## src/rtl/porta_logica_acc.sv

```systemverilog
// Registered WIDTH-bit bitwise logic unit with valid/ready handshakes and burst accumulation.
// Optional zero flag output zf is enabled by defining PORTA_LOGICA_ZERO_FLAG_EN.
module porta_logica_bit (
  input  logic [2:0] op,
  input  logic       x,
  input  logic       z,
  output logic       f
);
  always_comb begin
    f = 1'b0;
    case (op)
      3'b000: f = x & z;
      3'b001: f = x | z;
      3'b010: f = x ^ z;
      3'b011: f = ~(x & z);
      3'b100: f = ~(x | z);
      3'b101: f = ~(x ^ z);
      3'b110: f = ~x;
      3'b111: f = x;
      default: f = 1'b0;
    endcase
  end
endmodule

module porta_logica_acc #(
  parameter int WIDTH = 8,
  parameter int CNT_W = 4
) (
  input  logic             clk,
  input  logic             rst_n,
  input  logic             in_valid,
  output logic             in_ready,
  input  logic [WIDTH-1:0] a,
  input  logic [WIDTH-1:0] b,
  input  logic [2:0]       op,
  input  logic             acc_mode,
  input  logic             last,
  output logic             out_valid,
  input  logic             out_ready,
  output logic [WIDTH-1:0] y,
  output logic [CNT_W-1:0] count
`ifdef PORTA_LOGICA_ZERO_FLAG_EN
  , output logic           zf
`endif
);
  typedef enum logic {IDLE, ACCUM} state_t;

  typedef struct packed {
    logic [2:0]       op;
    logic [WIDTH-1:0] x;
    logic [WIDTH-1:0] z;
  } lane_req_t;

  state_t           state, state_d;
  logic [WIDTH-1:0] acc, acc_d, y_d, f;
  logic [CNT_W-1:0] count_d, count_inc;
  logic [2:0]       op_q, op_d;
  logic             out_valid_d, accept;
  lane_req_t        req;

  // One lane array serves both modes: in ACCUM the accumulator takes the x slot and a takes z.
  assign req = (state == ACCUM) ? '{op: op_q, x: acc, z: a} : '{op: op, x: a, z: b};

  for (genvar i = 0; i < WIDTH; i++) begin : g_lane
    porta_logica_bit u_bit (.op(req.op), .x(req.x[i]), .z(req.z[i]), .f(f[i]));
  end

  assign in_ready  = (state == ACCUM) ? 1'b1 : (!out_valid || out_ready);
  assign accept    = in_valid && in_ready;
  assign count_inc = (count == '1) ? count : count + 1'b1;

  always_comb begin
    state_d     = state;
    acc_d       = acc;
    y_d         = y;
    count_d     = count;
    op_d        = op_q;
    out_valid_d = out_valid;
    if (out_valid && out_ready) out_valid_d = 1'b0;
    if (accept) begin
      if (state == IDLE) begin
        count_d = {{(CNT_W-1){1'b0}}, 1'b1};
        if (acc_mode && !last) begin
          acc_d   = f;
          op_d    = op;
          state_d = ACCUM;
        end else begin
          y_d         = f;
          out_valid_d = 1'b1;
        end
      end else begin
        acc_d   = f;
        count_d = count_inc;
        if (last) begin
          y_d         = f;
          out_valid_d = 1'b1;
          state_d     = IDLE;
        end
      end
    end
  end

  always_ff @(posedge clk or negedge rst_n) begin
    if (!rst_n) begin
      state     <= IDLE;
      acc       <= '0;
      y         <= '0;
      count     <= '0;
      op_q      <= '0;
      out_valid <= 1'b0;
    end else begin
      state     <= state_d;
      acc       <= acc_d;
      y         <= y_d;
      count     <= count_d;
      op_q      <= op_d;
      out_valid <= out_valid_d;
    end
  end

`ifdef PORTA_LOGICA_ZERO_FLAG_EN
  // Flag tracks y exactly: only refreshed on the edges that load a new y.
  always_ff @(posedge clk or negedge rst_n) begin
    if (!rst_n)                        zf <= 1'b0;
    else if (out_valid_d && y_d != y)  zf <= (y_d == '0);
    else if (accept && out_valid_d)    zf <= (y_d == '0);
  end
`endif
endmodule

```

## config.mk

```make
export PLATFORM = ihp-sg13g2
export DESIGN_NAME = porta_logica_acc
export DESIGN_NICKNAME = d
export VERILOG_FILES = /design/src/rtl/porta_logica_acc.sv
export SDC_FILE = /design/constraint.sdc
export NUM_CORES = 1
export LEC_CHECK = 0
export BUFFER_PORTS_ARGS = -buffer_cell sg13g2_buf_2
export CORE_ASPECT_RATIO = 1.5
export CORE_MARGIN = 18
export CORE_UTILIZATION = 40
export CTS_BUF_LIST = sg13g2_buf_8
export DETAILED_ROUTE_END_ITERATION = 8
export HOLD_SLACK_MARGIN = 0.08
export PLACE_DENSITY_LB_ADDON = 0.25
export SLEW_MARGIN = 20
export SYNTH_ARGS = -nofsm -noshare
export SYNTH_HDL_FRONTEND = slang
export SYNTH_SLANG_ARGS = --single-unit
```

## constraint.sdc

```tcl
create_clock -name clk -period 1.2 [get_ports clk]
set_clock_uncertainty 0.1 [all_clocks]
set_input_delay 0.36 -clock clk [delete_from_list [all_inputs] [get_ports clk]]
set_output_delay 0.36 -clock clk [all_outputs]
set_load 0.005 [all_outputs]
```

Yosys cells after proc, flatten, opt, wreduce, memory -nomap -nowiden

Cells that the tools add are included.

Add/subtract/negate cells: 1
Equal/unequal tests: 11
Mux-type cells: 25
Bitwise logic cells: 57
Reduce and logical (&&, ||, !) cells: 12

Operators with widths:

| operator                                      | count |
|---|---|
| case mux 1 bit (8 select lines)               | 8 |
| two-way mux 8 bit                             | 5 |
| inverter 1 bit                                | 33 |
| two-way mux 19 bit                            | 1 |
| == test 3 bit, second input constant          | 4 |
| two-way mux 1 bit                             | 9 |
| AND 1 bit                                     | 8 |
| two-way mux 4 bit                             | 2 |
| bitwise OR 1 bit                              | 8 |
| bitwise XOR 1 bit                             | 8 |
| == test 3 x 2 -> 1 bit, second input constant | 2 |
| != test 2 bit, second input constant          | 3 |
| AND reduction 3 bit                           | 2 |
| adder 4 x 1 -> 4 bit, second input constant   | 1 |
| == test 4 bit, second input constant          | 1 |
| AND reduction 2 bit                           | 2 |
| == test 3 x 1 -> 1 bit, second input constant | 1 |
| logical AND 1 bit                             | 3 |
| logical NOT 3 bit                             | 1 |
| logical NOT 1 bit                             | 2 |
| nonzero test 2 bit                            | 1 |
| logical OR 1 bit                              | 1 |

Bits in registers: 25
Input bits: 25
Output and inout port bits: 14
Word-level logic and storage cells: 112

Depth between registers and ports, before layout

Gate-level depths: netlist (run 1).

Depth after elaboration: 6
Gate-level depth with buffers: 7
Gate-level depth less buffers: 5

Hierarchy

From an unflattened synthesis (run 1), not the netlist that was laid out.

Cells, all modules: 189
Area total of the unflattened synthesis: 3,260.4 µm²

Modules (own cells, without submodules):

| module           | instances | cells each | area an instance (µm²) | sequential area each (µm²) |
|---|---|---|---|---|
| porta_logica_acc | 1         | 101        | 2,302.4                | 1,224.7 |
| porta_logica_bit | 8         | 11         | 119.8                  | 0.0 |

Worst setup path after synthesis (run 1)

Ideal clock, no wire load.

Path kind: input-to-reg
Start: input op[1]
End: register acc[2]
Library setup time: 0.127 ns
Data arrival time: 1.057 ns
Required time: 0.973 ns
Setup slack: -0.085 ns
Cell stages on the path: 7
Path buffers: 2
Path through: buf_8 mux2_2 buf_4 and2_1 or3_1 mux2_1 a22oi_1

Longest elaborated chain between the ends: 5
Elaborated cells on any way between the ends: 12
Classes of those cells: 7 x eq/ne; 4 x mux; 1 x reduce/logical

RTL lines:

| element                                     | RTL line | text |
|---|---|---|
| from (decl)                                 | 35       | `input logic [2:0] op,` |
| two-way mux 19 bit *                        | 62       | `assign req = (state == ACCUM) ? '{op: op_q, x: acc, z: a} : '{op: op, x: a, z: b};` |
| == test 3 bit, or another cell as far along | 11       | `case (op)` |
| case mux 1 bit (8 select lines) *           | 11       |  |
| two-way mux 8 bit                           | 83       | `if (acc_mode && !last) begin` |
| two-way mux 8 bit *                         | 81       | `if (state == IDLE) begin` |
| to (signal assigned)                        | 106      | `acc <= '0;` |
| to (signal assigned)                        | 113      | `acc <= acc_d;` |
| to (decl)                                   | 55       | `logic [WIDTH-1:0] acc, acc_d, y_d, f;` |

Every way passes the cells marked *; elsewhere a longest branch is shown, timed or not. The select of a mux whose other input is x is not followed.
A chain may end at the register's enable or synchronous reset.

Worst setup path after layout (run 1)

Start: register state
End: register y[0]

Longest elaborated chain between the ends: 6
Elaborated cells on any way between the ends: 25
Classes of those cells: 9 x eq/ne; 6 x mux; 7 x bitwise; 3 x reduce/logical

RTL lines:

| element                                         | RTL line   | text |
|---|---|---|
| from (decl)                                     | 54         | `state_t state, state_d;` |
| from (signal assigned)                          | 112        | `state <= state_d;` |
| two-way mux 19 bit                              | 62         |  |
| bitwise XOR 1 bit, or another cell as far along | 14, 17     |  |
| inverter 1 bit, on equally long branches        | 17, 15, 16 |  |
| case mux 1 bit (8 select lines)                 | 11         |  |
| two-way mux 8 bit, on equally long branches     | 83, 94     |  |
| two-way mux 8 bit                               | 81         |  |
| to (signal assigned)                            | 114        | `y <= y_d;` |
| to (decl)                                       | 40         | `output logic [WIDTH-1:0] y,` |

Parallel ways exist; a longest one is shown, timed or not. The select of a mux whose other input is x is not followed.

==> impl_metrics.env, run 1 <==
export IMPL_layout_cells_non_filler=387
export IMPL_period_share_pct=110
export IMPL_worstPathMaxFanout=8
export IMPL_synth_warnings=1
export IMPL_vias=2311
export IMPL_syn_num_nets=290
export IMPL_startpoint_type="register"
export IMPL_drtIter0Drc=146
export IMPL_synth_comb_area_leader="simple AND/OR/NAND/NOR gates"
export IMPL_synth_compound_area_share_pct=16.9
export IMPL_dieWidth_um=118
export IMPL_insertion_delay_ns=0.14
export IMPL_p_total_w=0.00420
export IMPL_place_gp_congestion=0.470
export IMPL_p_seq_share_pct=42.6
export IMPL_reg2reg_to="y[0]"
export IMPL_synth_xor_area_share_pct=2.53
export IMPL_hp_class="register to register"
export IMPL_r2r_start="state"
export IMPL_layout_common_cells="buf_1, buf_2, mux2_1, dfrbpq_1"
export IMPL_core_um2=9870
export IMPL_cts_buffer_depth=2
export IMPL_min_to="y[2]"
export IMPL_drv_fanout=0
export IMPL_cts_reportedPaths_clkPinSlew_ns=0.03
export IMPL_cp_data_arrival_time_ns=1.25
export IMPL_n_tap_cell=0
export IMPL_max_slew_margin_pct=92.7
export IMPL_cts_tree="done"
export IMPL_p_int_w=0.00295
export IMPL_outcome="complete, but fails checks"
export IMPL_firstDrtPassIters=4
export IMPL_vdd_drop_max_mv=9.12
export IMPL_postPlaceCellArea_um2=4840
export IMPL_worst_setup_path_type="register to register"
export IMPL_cts_sinks=25
export IMPL_grt_max_degree=9
export IMPL_cts_htree_levels=2
export IMPL_syn_cell_area_um2=4020
export IMPL_grt_pass1_vias=2283
export IMPL_power_leakage_nw=319
export IMPL_io_pins=39
export IMPL_switching_share_pct=29.6
export IMPL_grt_pass1_wl_um=13900
export IMPL_p_switching_w=0.00124
export IMPL_synthMuxAreaShare_pct=16.1
export IMPL_die_area_um2=18700
export IMPL_grt_overflow=0
export IMPL_fin_util_pct=52.9
export IMPL_setup_ws_ns=-0.120
export IMPL_cp_required_ns=1.13
export IMPL_synth_seq_cells=25
export IMPL_numPortBuffers=38
export IMPL_viasPerCell=5.97
export IMPL_detailed_place_hpwl_um=6750
export IMPL_worstHoldPathCells=2
export IMPL_worst_r2r_setup_slack_ns=-0.12
export IMPL_drive_above_1_share_pct=25.3
export IMPL_synth_cells=265
export IMPL_clock_power_share_pct=13.0
export IMPL_yosysUniqueCellTypes=36
export IMPL_placedCellCount=364
export IMPL_ant_nets=0
export IMPL_setup_viol=18
export IMPL_synth_simple_gate_area_share_pct=25.0
export IMPL_max_cap_violations=0
export IMPL_die_h_um=159
export IMPL_n_antenna_cell=0
export IMPL_rsz0062_at_grt="yes"
export IMPL_cts_root_buf="buf_8"
export IMPL_wl_per_cell_um=22.5
export IMPL_fmax_ghz=0.757
export IMPL_tightestPinTransition_ns=0.184
export IMPL_nets=411
export IMPL_areaGrowthSynthToFinish_pct=29.9
export IMPL_ff2ff_path_depth=6
export IMPL_rows=32
export IMPL_final_common_cell="buf_1"
export IMPL_p_comb_share_pct=44.4
export IMPL_fin_area_um2=5220
export IMPL_final_hold_viol_count=0
export IMPL_grt_util_all_layers_pct=6.44
export IMPL_finalWirelength_um=8710
export IMPL_synth_avg_cell_area_um2=15.2
export IMPL_min_from="y[2]"
export IMPL_ys_seq_area_share_pct=30.5
export IMPL_pwr_density_cell_nw_per_um2=804
export IMPL_antenna_found_initial=0
export IMPL_cts_inserted_buffers=5
export IMPL_drv_slew=0
export IMPL_end_kind="register"
export IMPL_drc=0
export IMPL_start_util_pct=40.8
export IMPL_violations="setup timing"
export IMPL_min_period_ns=1.32
[registers in the layout, indices dropped and copies added (netlist names)]
register,count
acc,8
count,4
op_q,3
out_valid,1
state,1
y,8
[worst max-delay path, cell delays in order, from the launching register on]
cell and delay [ns]:
dfrbpq_2 0.27, buf_2 0.14, mux2_2 0.21, a21o_1 0.12, a221oi_1 0.15, a21o_1 0.12
mux2_1 0.10
[power groups by stage]
| stage | sequential, W | combinational (W) | clock, W |
|---|---|---|---|
| 2_1_floorplan | 0.00174 | 0.00124 | 0 |
| 3_3_place_gp | 0.00179 | 0.00171 | 0 |
| 3_5_place_dp | 0.00180 | 0.00174 | 0 |
| 4_1_cts | 0.00179 | 0.00181 | 0.000554 |
| 5_1_grt | 0.00183 | 0.00205 | 0.000591 |
| 6_report | 0.00179 | 0.00186 | 0.000545 |
[worst max-delay path by stage]
stage	endpoint	depth (start not counted)	start	slack (ns)
floorplan	acc[2]	7	op[1]	-0.07
global placement	y[4]	7	op[1]	-0.18
detailed placement	y[4]	7	op[1]	-0.20
CTS	y[0]	6	state	-0.12
global route	acc[5]	7	state	-0.20
finish	y[0]	6	state	-0.12
[logic make-up (layout without fill, tap and decap cells)]
logic type,count (synthesis),in the layout
flops,25,25
buf+inv,31,153
simple gates,104,104
mux,33,33
xor+xnor,7,7
compound gates,65,65
[synth_stat cells, drive strengths merged]
cell type,instances,area [um^2]
a21oi,20,187
or3,6,76.2
and4,3,45.4
xnor2,1,14.5
a22oi,15,163
o21ai,17,154
mux2,31,570
a221oi,7,102
mux4,2,76.2
or2,1,9.07
nor3,6,54.4
nand2b,15,142
and2,10,98.0
nor2,18,134
xor2,6,87.1
buf,16,274
dfrbpq,25,1220
nand3,10,90.7
inv,15,87.1
nand3b,3,38.1
a21o,6,76.2
nor2b,6,54.4
nand2,15,109
nand4,2,21.8
nor4,7,109
and3,2,25.4
[per-layer routing]
metal   wire (um)  up-vias  share of wire, %  global-route usage [%]
Metal5          0        -                 0                       0
Metal4        201        0               2.3                       0
Metal3       3170       46                36                    8.41
Metal2       5350     1045                61                    18.6
Metal1          -     1220                 -                       -
[what timing repair did]
item / in CTS / in global routing
setup buffers: 12 / 9
hold buffers: 0 / 0
setup endpoints to repair: 24 / 25
resized for setup: 14 / 9
pin swaps: 8 / 21
[through the flow]
stage	setup TNS [ns]	setup slack (ns)	hold WS [ns]
floorplan	-0.822	-0.0706	0.182
global placement	-3.13	-0.180	0.191
detailed placement	-3.53	-0.203	0.195
CTS	-1.56	-0.120	0.204
global route	-3.11	-0.200	0.222
finish	-1.56	-0.120	0.199
[final cells by class]
| class | count | area (um^2) |
|---|---|---|
| inverter | 15 | 94.3 |
| clock buffer | 5 | 118 |
| timing repair buffer | 130 | 1300 |
| sequential | 25 | 1230 |
| clock inverter | 3 | 16.3 |
| fill | 599 | 4650 |
| multi-input combinational | 209 | 2470 |
No activity file was read; power rests on OpenSTA's default activity.
==> inputs of run 2 (changes only) <==
- BUFFER_PORTS_ARGS: -buffer_cell sg13g2_buf_2 -> -buffer_cell sg13g2_buf_1
==> run 2 against run 1 <==
The run still ends with setup timing unresolved. Critical path depth grew 1. Hold slack lost 0.0036 ns. Fmax increased by 1.1%. Flip-flop and latch count stayed put. Largest cell class unchanged. Sequential power about the same. Combinational power shrank 2%.
==> impl_metrics.env, run 2 (same netlist as run 1, synthesis figures left out) <==
export IMPL_outcome="complete, but fails checks"
export IMPL_violations="setup timing"
export IMPL_nets=408
export IMPL_cts_htree_levels=2
export IMPL_startpoint_type="register"
export IMPL_final_hold_viol_count=0
export IMPL_cp_startpoint="state"
export IMPL_max_slew_margin_pct=92.4
export IMPL_place_gp_congestion=0.467
export IMPL_final_common_cell="buf_1"
export IMPL_cts_buffer_depth=2
export IMPL_grt_pass1_wl_um=13800
export IMPL_die_area_um2=18700
export IMPL_max_stage_delay_ns=0.20
export IMPL_cp_common_cell="buf_8"
export IMPL_min_period_ns=1.31
export IMPL_drv_slew=0
export IMPL_viasPerCell=5.72
export IMPL_ff2ff_path_depth=7
export IMPL_io_pins=39
export IMPL_numPortBuffers=38
export IMPL_start_util_pct=40.8
export IMPL_rsz0062_at_grt="yes"
export IMPL_drive_above_1_share_pct=17.4
export IMPL_grt_util_all_layers_pct=6.36
export IMPL_p_total_w=0.00414
export IMPL_n_tap_cell=0
export IMPL_worst_setup_path_type="register to register"
export IMPL_fill_cells=595
export IMPL_tns_ns=-1.00
export IMPL_cp_required_ns=1.11
export IMPL_layout_common_cells="buf_1, mux2_1, dfrbpq_1, a21oi_1, buf_8"
export IMPL_drv_fanout=0
export IMPL_drtIter0Drc=86
export IMPL_cts_sinks=25
export IMPL_insertion_delay_ns=0.14
export IMPL_end_kind="register"
export IMPL_pwr_density_cell_nw_per_um2=805
export IMPL_cp_data_arrival_time_ns=1.21
export IMPL_regArea_um2=1230
export IMPL_core_um2=9870
export IMPL_power_leakage_nw=324
export IMPL_postPlaceCellArea_um2=4870
export IMPL_reg_top3="acc: 8 flops, y: 8 flops, count: 4 flops"
export IMPL_rows=32
export IMPL_fin_area_um2=5150
export IMPL_layout_cells_non_filler=384
export IMPL_die_h_um=159
export IMPL_max_cap_violations=0
export IMPL_drc=0
export IMPL_wl_per_cell_um=22.0
export IMPL_fmax_ghz=0.766
export IMPL_placedCellCount=368
export IMPL_ant_nets=0
export IMPL_cts_root_buf="buf_8"
export IMPL_tightestPinTransition_ns=0.190
export IMPL_place_ws_ns=-0.230
export IMPL_cts_inserted_buffers=5
export IMPL_reg2reg_to="y[4]"
export IMPL_dieWidth_um=118
export IMPL_vias=2197
export IMPL_vdd_drop_max_mv=8.50
export IMPL_period_share_pct=109
export IMPL_grt_overflow=0
export IMPL_grt_pass1_vias=2224
export IMPL_cp_endpoint="y[4]"
export IMPL_cts_tree="done"
export IMPL_setup_ws_ns=-0.106
export IMPL_min_from="y[2]"
export IMPL_cp_cell_sequence="buf_8 > mux2_2 > buf_8 > and2_2 > a221oi_1 > a21oi_1 > a22oi_1"
export IMPL_worst_r2r_setup_slack_ns=-0.11
export IMPL_detailed_place_hpwl_um=6810
export IMPL_areaGrowthSynthToFinish_pct=27.9
export IMPL_setup_viol=14
export IMPL_r2r_start="state"
export IMPL_firstDrtPassIters=4
export IMPL_cts_hold_buf=0
export IMPL_antenna_found_initial=0
export IMPL_multi_input_area_um2=2470
export IMPL_slowest_stage="dfrbpq_2"
export IMPL_grt_max_degree=9
export IMPL_worstPathMaxFanout=7
export IMPL_n_antenna_cell=0
export IMPL_hp_class="register to register"
export IMPL_finalWirelength_um=8440
export IMPL_cts_reportedPaths_clkPinSlew_ns=0.03
==> run 2: worst min-delay path by stage <==
stage,end,slack [ns],depth (start not counted)
5_1_grt,y[3],0.21,2
6_report,y[2],0.20,2
2_1_floorplan,y[2],0.18,2
3_5_place_dp,y[2],0.19,2
4_1_cts,y[2],0.20,2
3_3_place_gp,y[3],0.19,2
==> run 2: stage by stage <==
step | hold WS (ns) | utilization, %
2_1_floorplan | 0.182 | -
3_3_place_gp | 0.188 | 49.3
3_5_place_dp | 0.189 | 49.3
4_1_cts | 0.199 | 51.5
5_1_grt | 0.213 | 52.1
6_report | 0.196 | 52.1
==> run 2: layout make-up <==
type	instances	share of cell area (%)
clock inverter	3	0.317
multi-input combinational	209	47.9
inverter	15	1.69
clock buffer	5	2.29
sequential	25	23.8
timing repair buffer	127	23.9
==> run 2: what timing repair did <==
action,CTS,global route
pin swaps,5,12
resized for setup,12,10
setup endpoints to repair,17,18
setup buffers,7,3
==> run 2: worst max-delay path: cells and delay by family, from the launching register on <==
family	cells	cell delay (ns)
AO/OA/AOI/OAI	3	0.39
buffers and inverters	2	0.18
flip-flops	1	0.20
multiplexers	1	0.20
AND/OR/NAND/NOR	1	0.09
==> run 2: power breakdown <==
group / switching [W] / internal [W]
combinational: 0.000799 / 0.00102
sequential: 0.000186 / 0.00159
clock: 0.000230 / 0.000316
==> run 2: layer usage <==
layer | up-vias | global-route usage [%] | wire length, um
Metal5 | - | 0 | 0
Metal4 | 0 | 0 | 303
Metal3 | 39 | 8.24 | 3070
Metal2 | 942 | 18.4 | 5070
Metal1 | 1216 | - | -
==> inputs of run 3 (changes only) <==
- MAX_ROUTING_LAYER: unset -> Metal4
- SLEW_MARGIN: 20 -> unset
==> run 3 against run 2 <==
The run still ends with setup timing unresolved. Routed wire length about the same. Die area unchanged. Sequential share of layout area unchanged. Cell count unchanged. Power up 0.10%. Sequential power about the same. Utilization unchanged. Critical path type unchanged. Largest power group unchanged.
==> impl_metrics.env, run 3 (same netlist as run 1, synthesis figures left out) <==
export IMPL_worst_setup_path_type="register to register"
export IMPL_place_gp_congestion=0.575
export IMPL_die_h_um=159
export IMPL_detailed_place_hpwl_um=6810
export IMPL_grt_max_degree=9
export IMPL_start_util_pct=40.8
export IMPL_drv_slew=0
export IMPL_layout_common_cells="buf_1, mux2_1, dfrbpq_1, a21oi_1, buf_8"
export IMPL_io_pins=39
export IMPL_min_period_ns=1.30
export IMPL_grt_util_all_layers_pct=8.83
export IMPL_outcome="complete, but fails checks"
export IMPL_wl_per_cell_um=22.0
export IMPL_drv_fanout=0
export IMPL_insertion_delay_ns=0.14
export IMPL_slowest_stage="dfrbpq_2"
export IMPL_fill_cells=595
export IMPL_max_stage_delay_ns=0.20
export IMPL_rows=32
export IMPL_cts_inserted_buffers=5
export IMPL_dieWidth_um=118
export IMPL_n_tap_cell=0
export IMPL_period_share_pct=108
export IMPL_end_kind="register"
export IMPL_grt_overflow=0
export IMPL_numPortBuffers=38
export IMPL_worstPathMaxFanout=7
export IMPL_max_slew_margin_pct=92.4
export IMPL_pwr_density_cell_nw_per_um2=806
export IMPL_finalWirelength_um=8440
export IMPL_grt_pass1_vias=2235
export IMPL_drive_above_1_share_pct=17.4
export IMPL_cts_root_buf="buf_8"
export IMPL_vdd_drop_max_mv=8.52
export IMPL_final_hold_viol_count=0
export IMPL_violations="setup timing"
export IMPL_grt_pass1_wl_um=13800
export IMPL_cts_htree_levels=2
export IMPL_ant_nets=0
export IMPL_fmax_ghz=0.769
export IMPL_drtIter0Drc=91
export IMPL_setup_ws_ns=-0.101
export IMPL_cp_cell_sequence="buf_8 > mux2_2 > buf_8 > nand2b_1 > mux2_1 > mux2_1 > a22oi_1"
export IMPL_nets=408
export IMPL_cts_reportedPaths_clkPinSlew_ns=0.03
export IMPL_tightestPinTransition_ns=0.190
export IMPL_cp_required_ns=1.11
export IMPL_vias=2178
export IMPL_power_leakage_nw=324
export IMPL_n_antenna_cell=0
export IMPL_drc=0
export IMPL_path_buf_inv=2
export IMPL_cts_buffer_depth=2
export IMPL_die_area_um2=18700
export IMPL_reg_top3="acc: 8 flops, y: 8 flops, count: 4 flops"
export IMPL_hp_class="register to register"
export IMPL_critPathTopFamily="multiplexers"
export IMPL_antenna_found_initial=0
export IMPL_fin_area_um2=5150
export IMPL_postPlaceCellArea_um2=4870
export IMPL_cts_sinks=25
export IMPL_fin_util_pct=52.1
export IMPL_cts_hold_buf=0
export IMPL_setup_viol=14
export IMPL_areaGrowthSynthToFinish_pct=27.9
export IMPL_cts_tree="done"
export IMPL_firstDrtPassIters=4
export IMPL_rsz0062_at_grt="yes"
export IMPL_cp_data_arrival_time_ns=1.21
export IMPL_viasPerCell=5.67
export IMPL_max_cap_violations=0
export IMPL_startpoint_type="register"
export IMPL_core_um2=9870
export IMPL_final_common_cell="buf_1"
run 3: cell counts in the layout (fill, tap and decap cells not counted):
No cell type changed its count.
run 3: worst paths after layout:
| kind | startpoint | to | slack, ns | depth (start not counted) |
|---|---|---|---|---|
| hold reg to reg | y[2] | y[2] | 0.20 | 2 |
| min in group asynchronous | rst_n | count[0] | 0.34 | 1 |
| setup / recovery | state | y[4] | -0.10 | 7 |
| max in group asynchronous | rst_n | y[1] | 0.40 | 3 |
| hold / removal | y[2] | y[2] | 0.20 | 2 |
| setup reg to reg | state | y[4] | -0.10 | 7 |
run 3: cell type report:
cell class,instances,area [um^2],share of cell area [%]
timing repair buffer,127,1230,23.9
clock inverter,3,16.3,0.317
multi-input combinational,209,2470,47.9
inverter,15,87.1,1.69
clock buffer,5,118,2.29
sequential,25,1230,23.8
run 3: worst min-delay path: cells and delay by family, from the launching register on:
kind	cells	cell delay, ns
flip-flops	1	0.17
AO/OA/AOI/OAI	1	0.05
buffers and inverters	1	0.03
run 3: power by group:
part / switching (W) / internal (W) / total [W]
clock network: 0.000229 / 0.000316 / 0.000545
logic: 0.000805 / 0.00102 / 0.00183
registers: 0.000185 / 0.00159 / 0.00177
run 3: metrics by stage:
step / setup TNS [ns] / total power, W / hold WS (ns) / cells / setup WS [ns]
after floorplan: -0.822 / 0.00298 / 0.182 / 265 / -0.0706
after global placement: -2.98 / 0.00351 / 0.188 / 368 / -0.198
after detailed placement: -3.50 / 0.00353 / 0.189 / 368 / -0.230
after CTS: -0.983 / 0.00414 / 0.199 / 381 / -0.0986
after global routing: -2.21 / 0.00444 / 0.213 / 384 / -0.183
final: -1.01 / 0.00415 / 0.196 / 384 / -0.101
run 3: routing by layer:
layer	vias to the layer above	global-route usage, %	routed length (um)
Metal5	-	-	0
Metal4	0	0	208
Metal3	30	8.24	3070
Metal2	927	18.4	5160
Metal1	1221	-	-
run 3: what timing repair did:
| action | in CTS | in global routing |
|---|---|---|
| resized for setup | 12 | 10 |
| cloned | 0 | 0 |
| setup endpoints to repair | 17 | 18 |
| setup buffers | 7 | 3 |
| pin swaps | 5 | 11 |
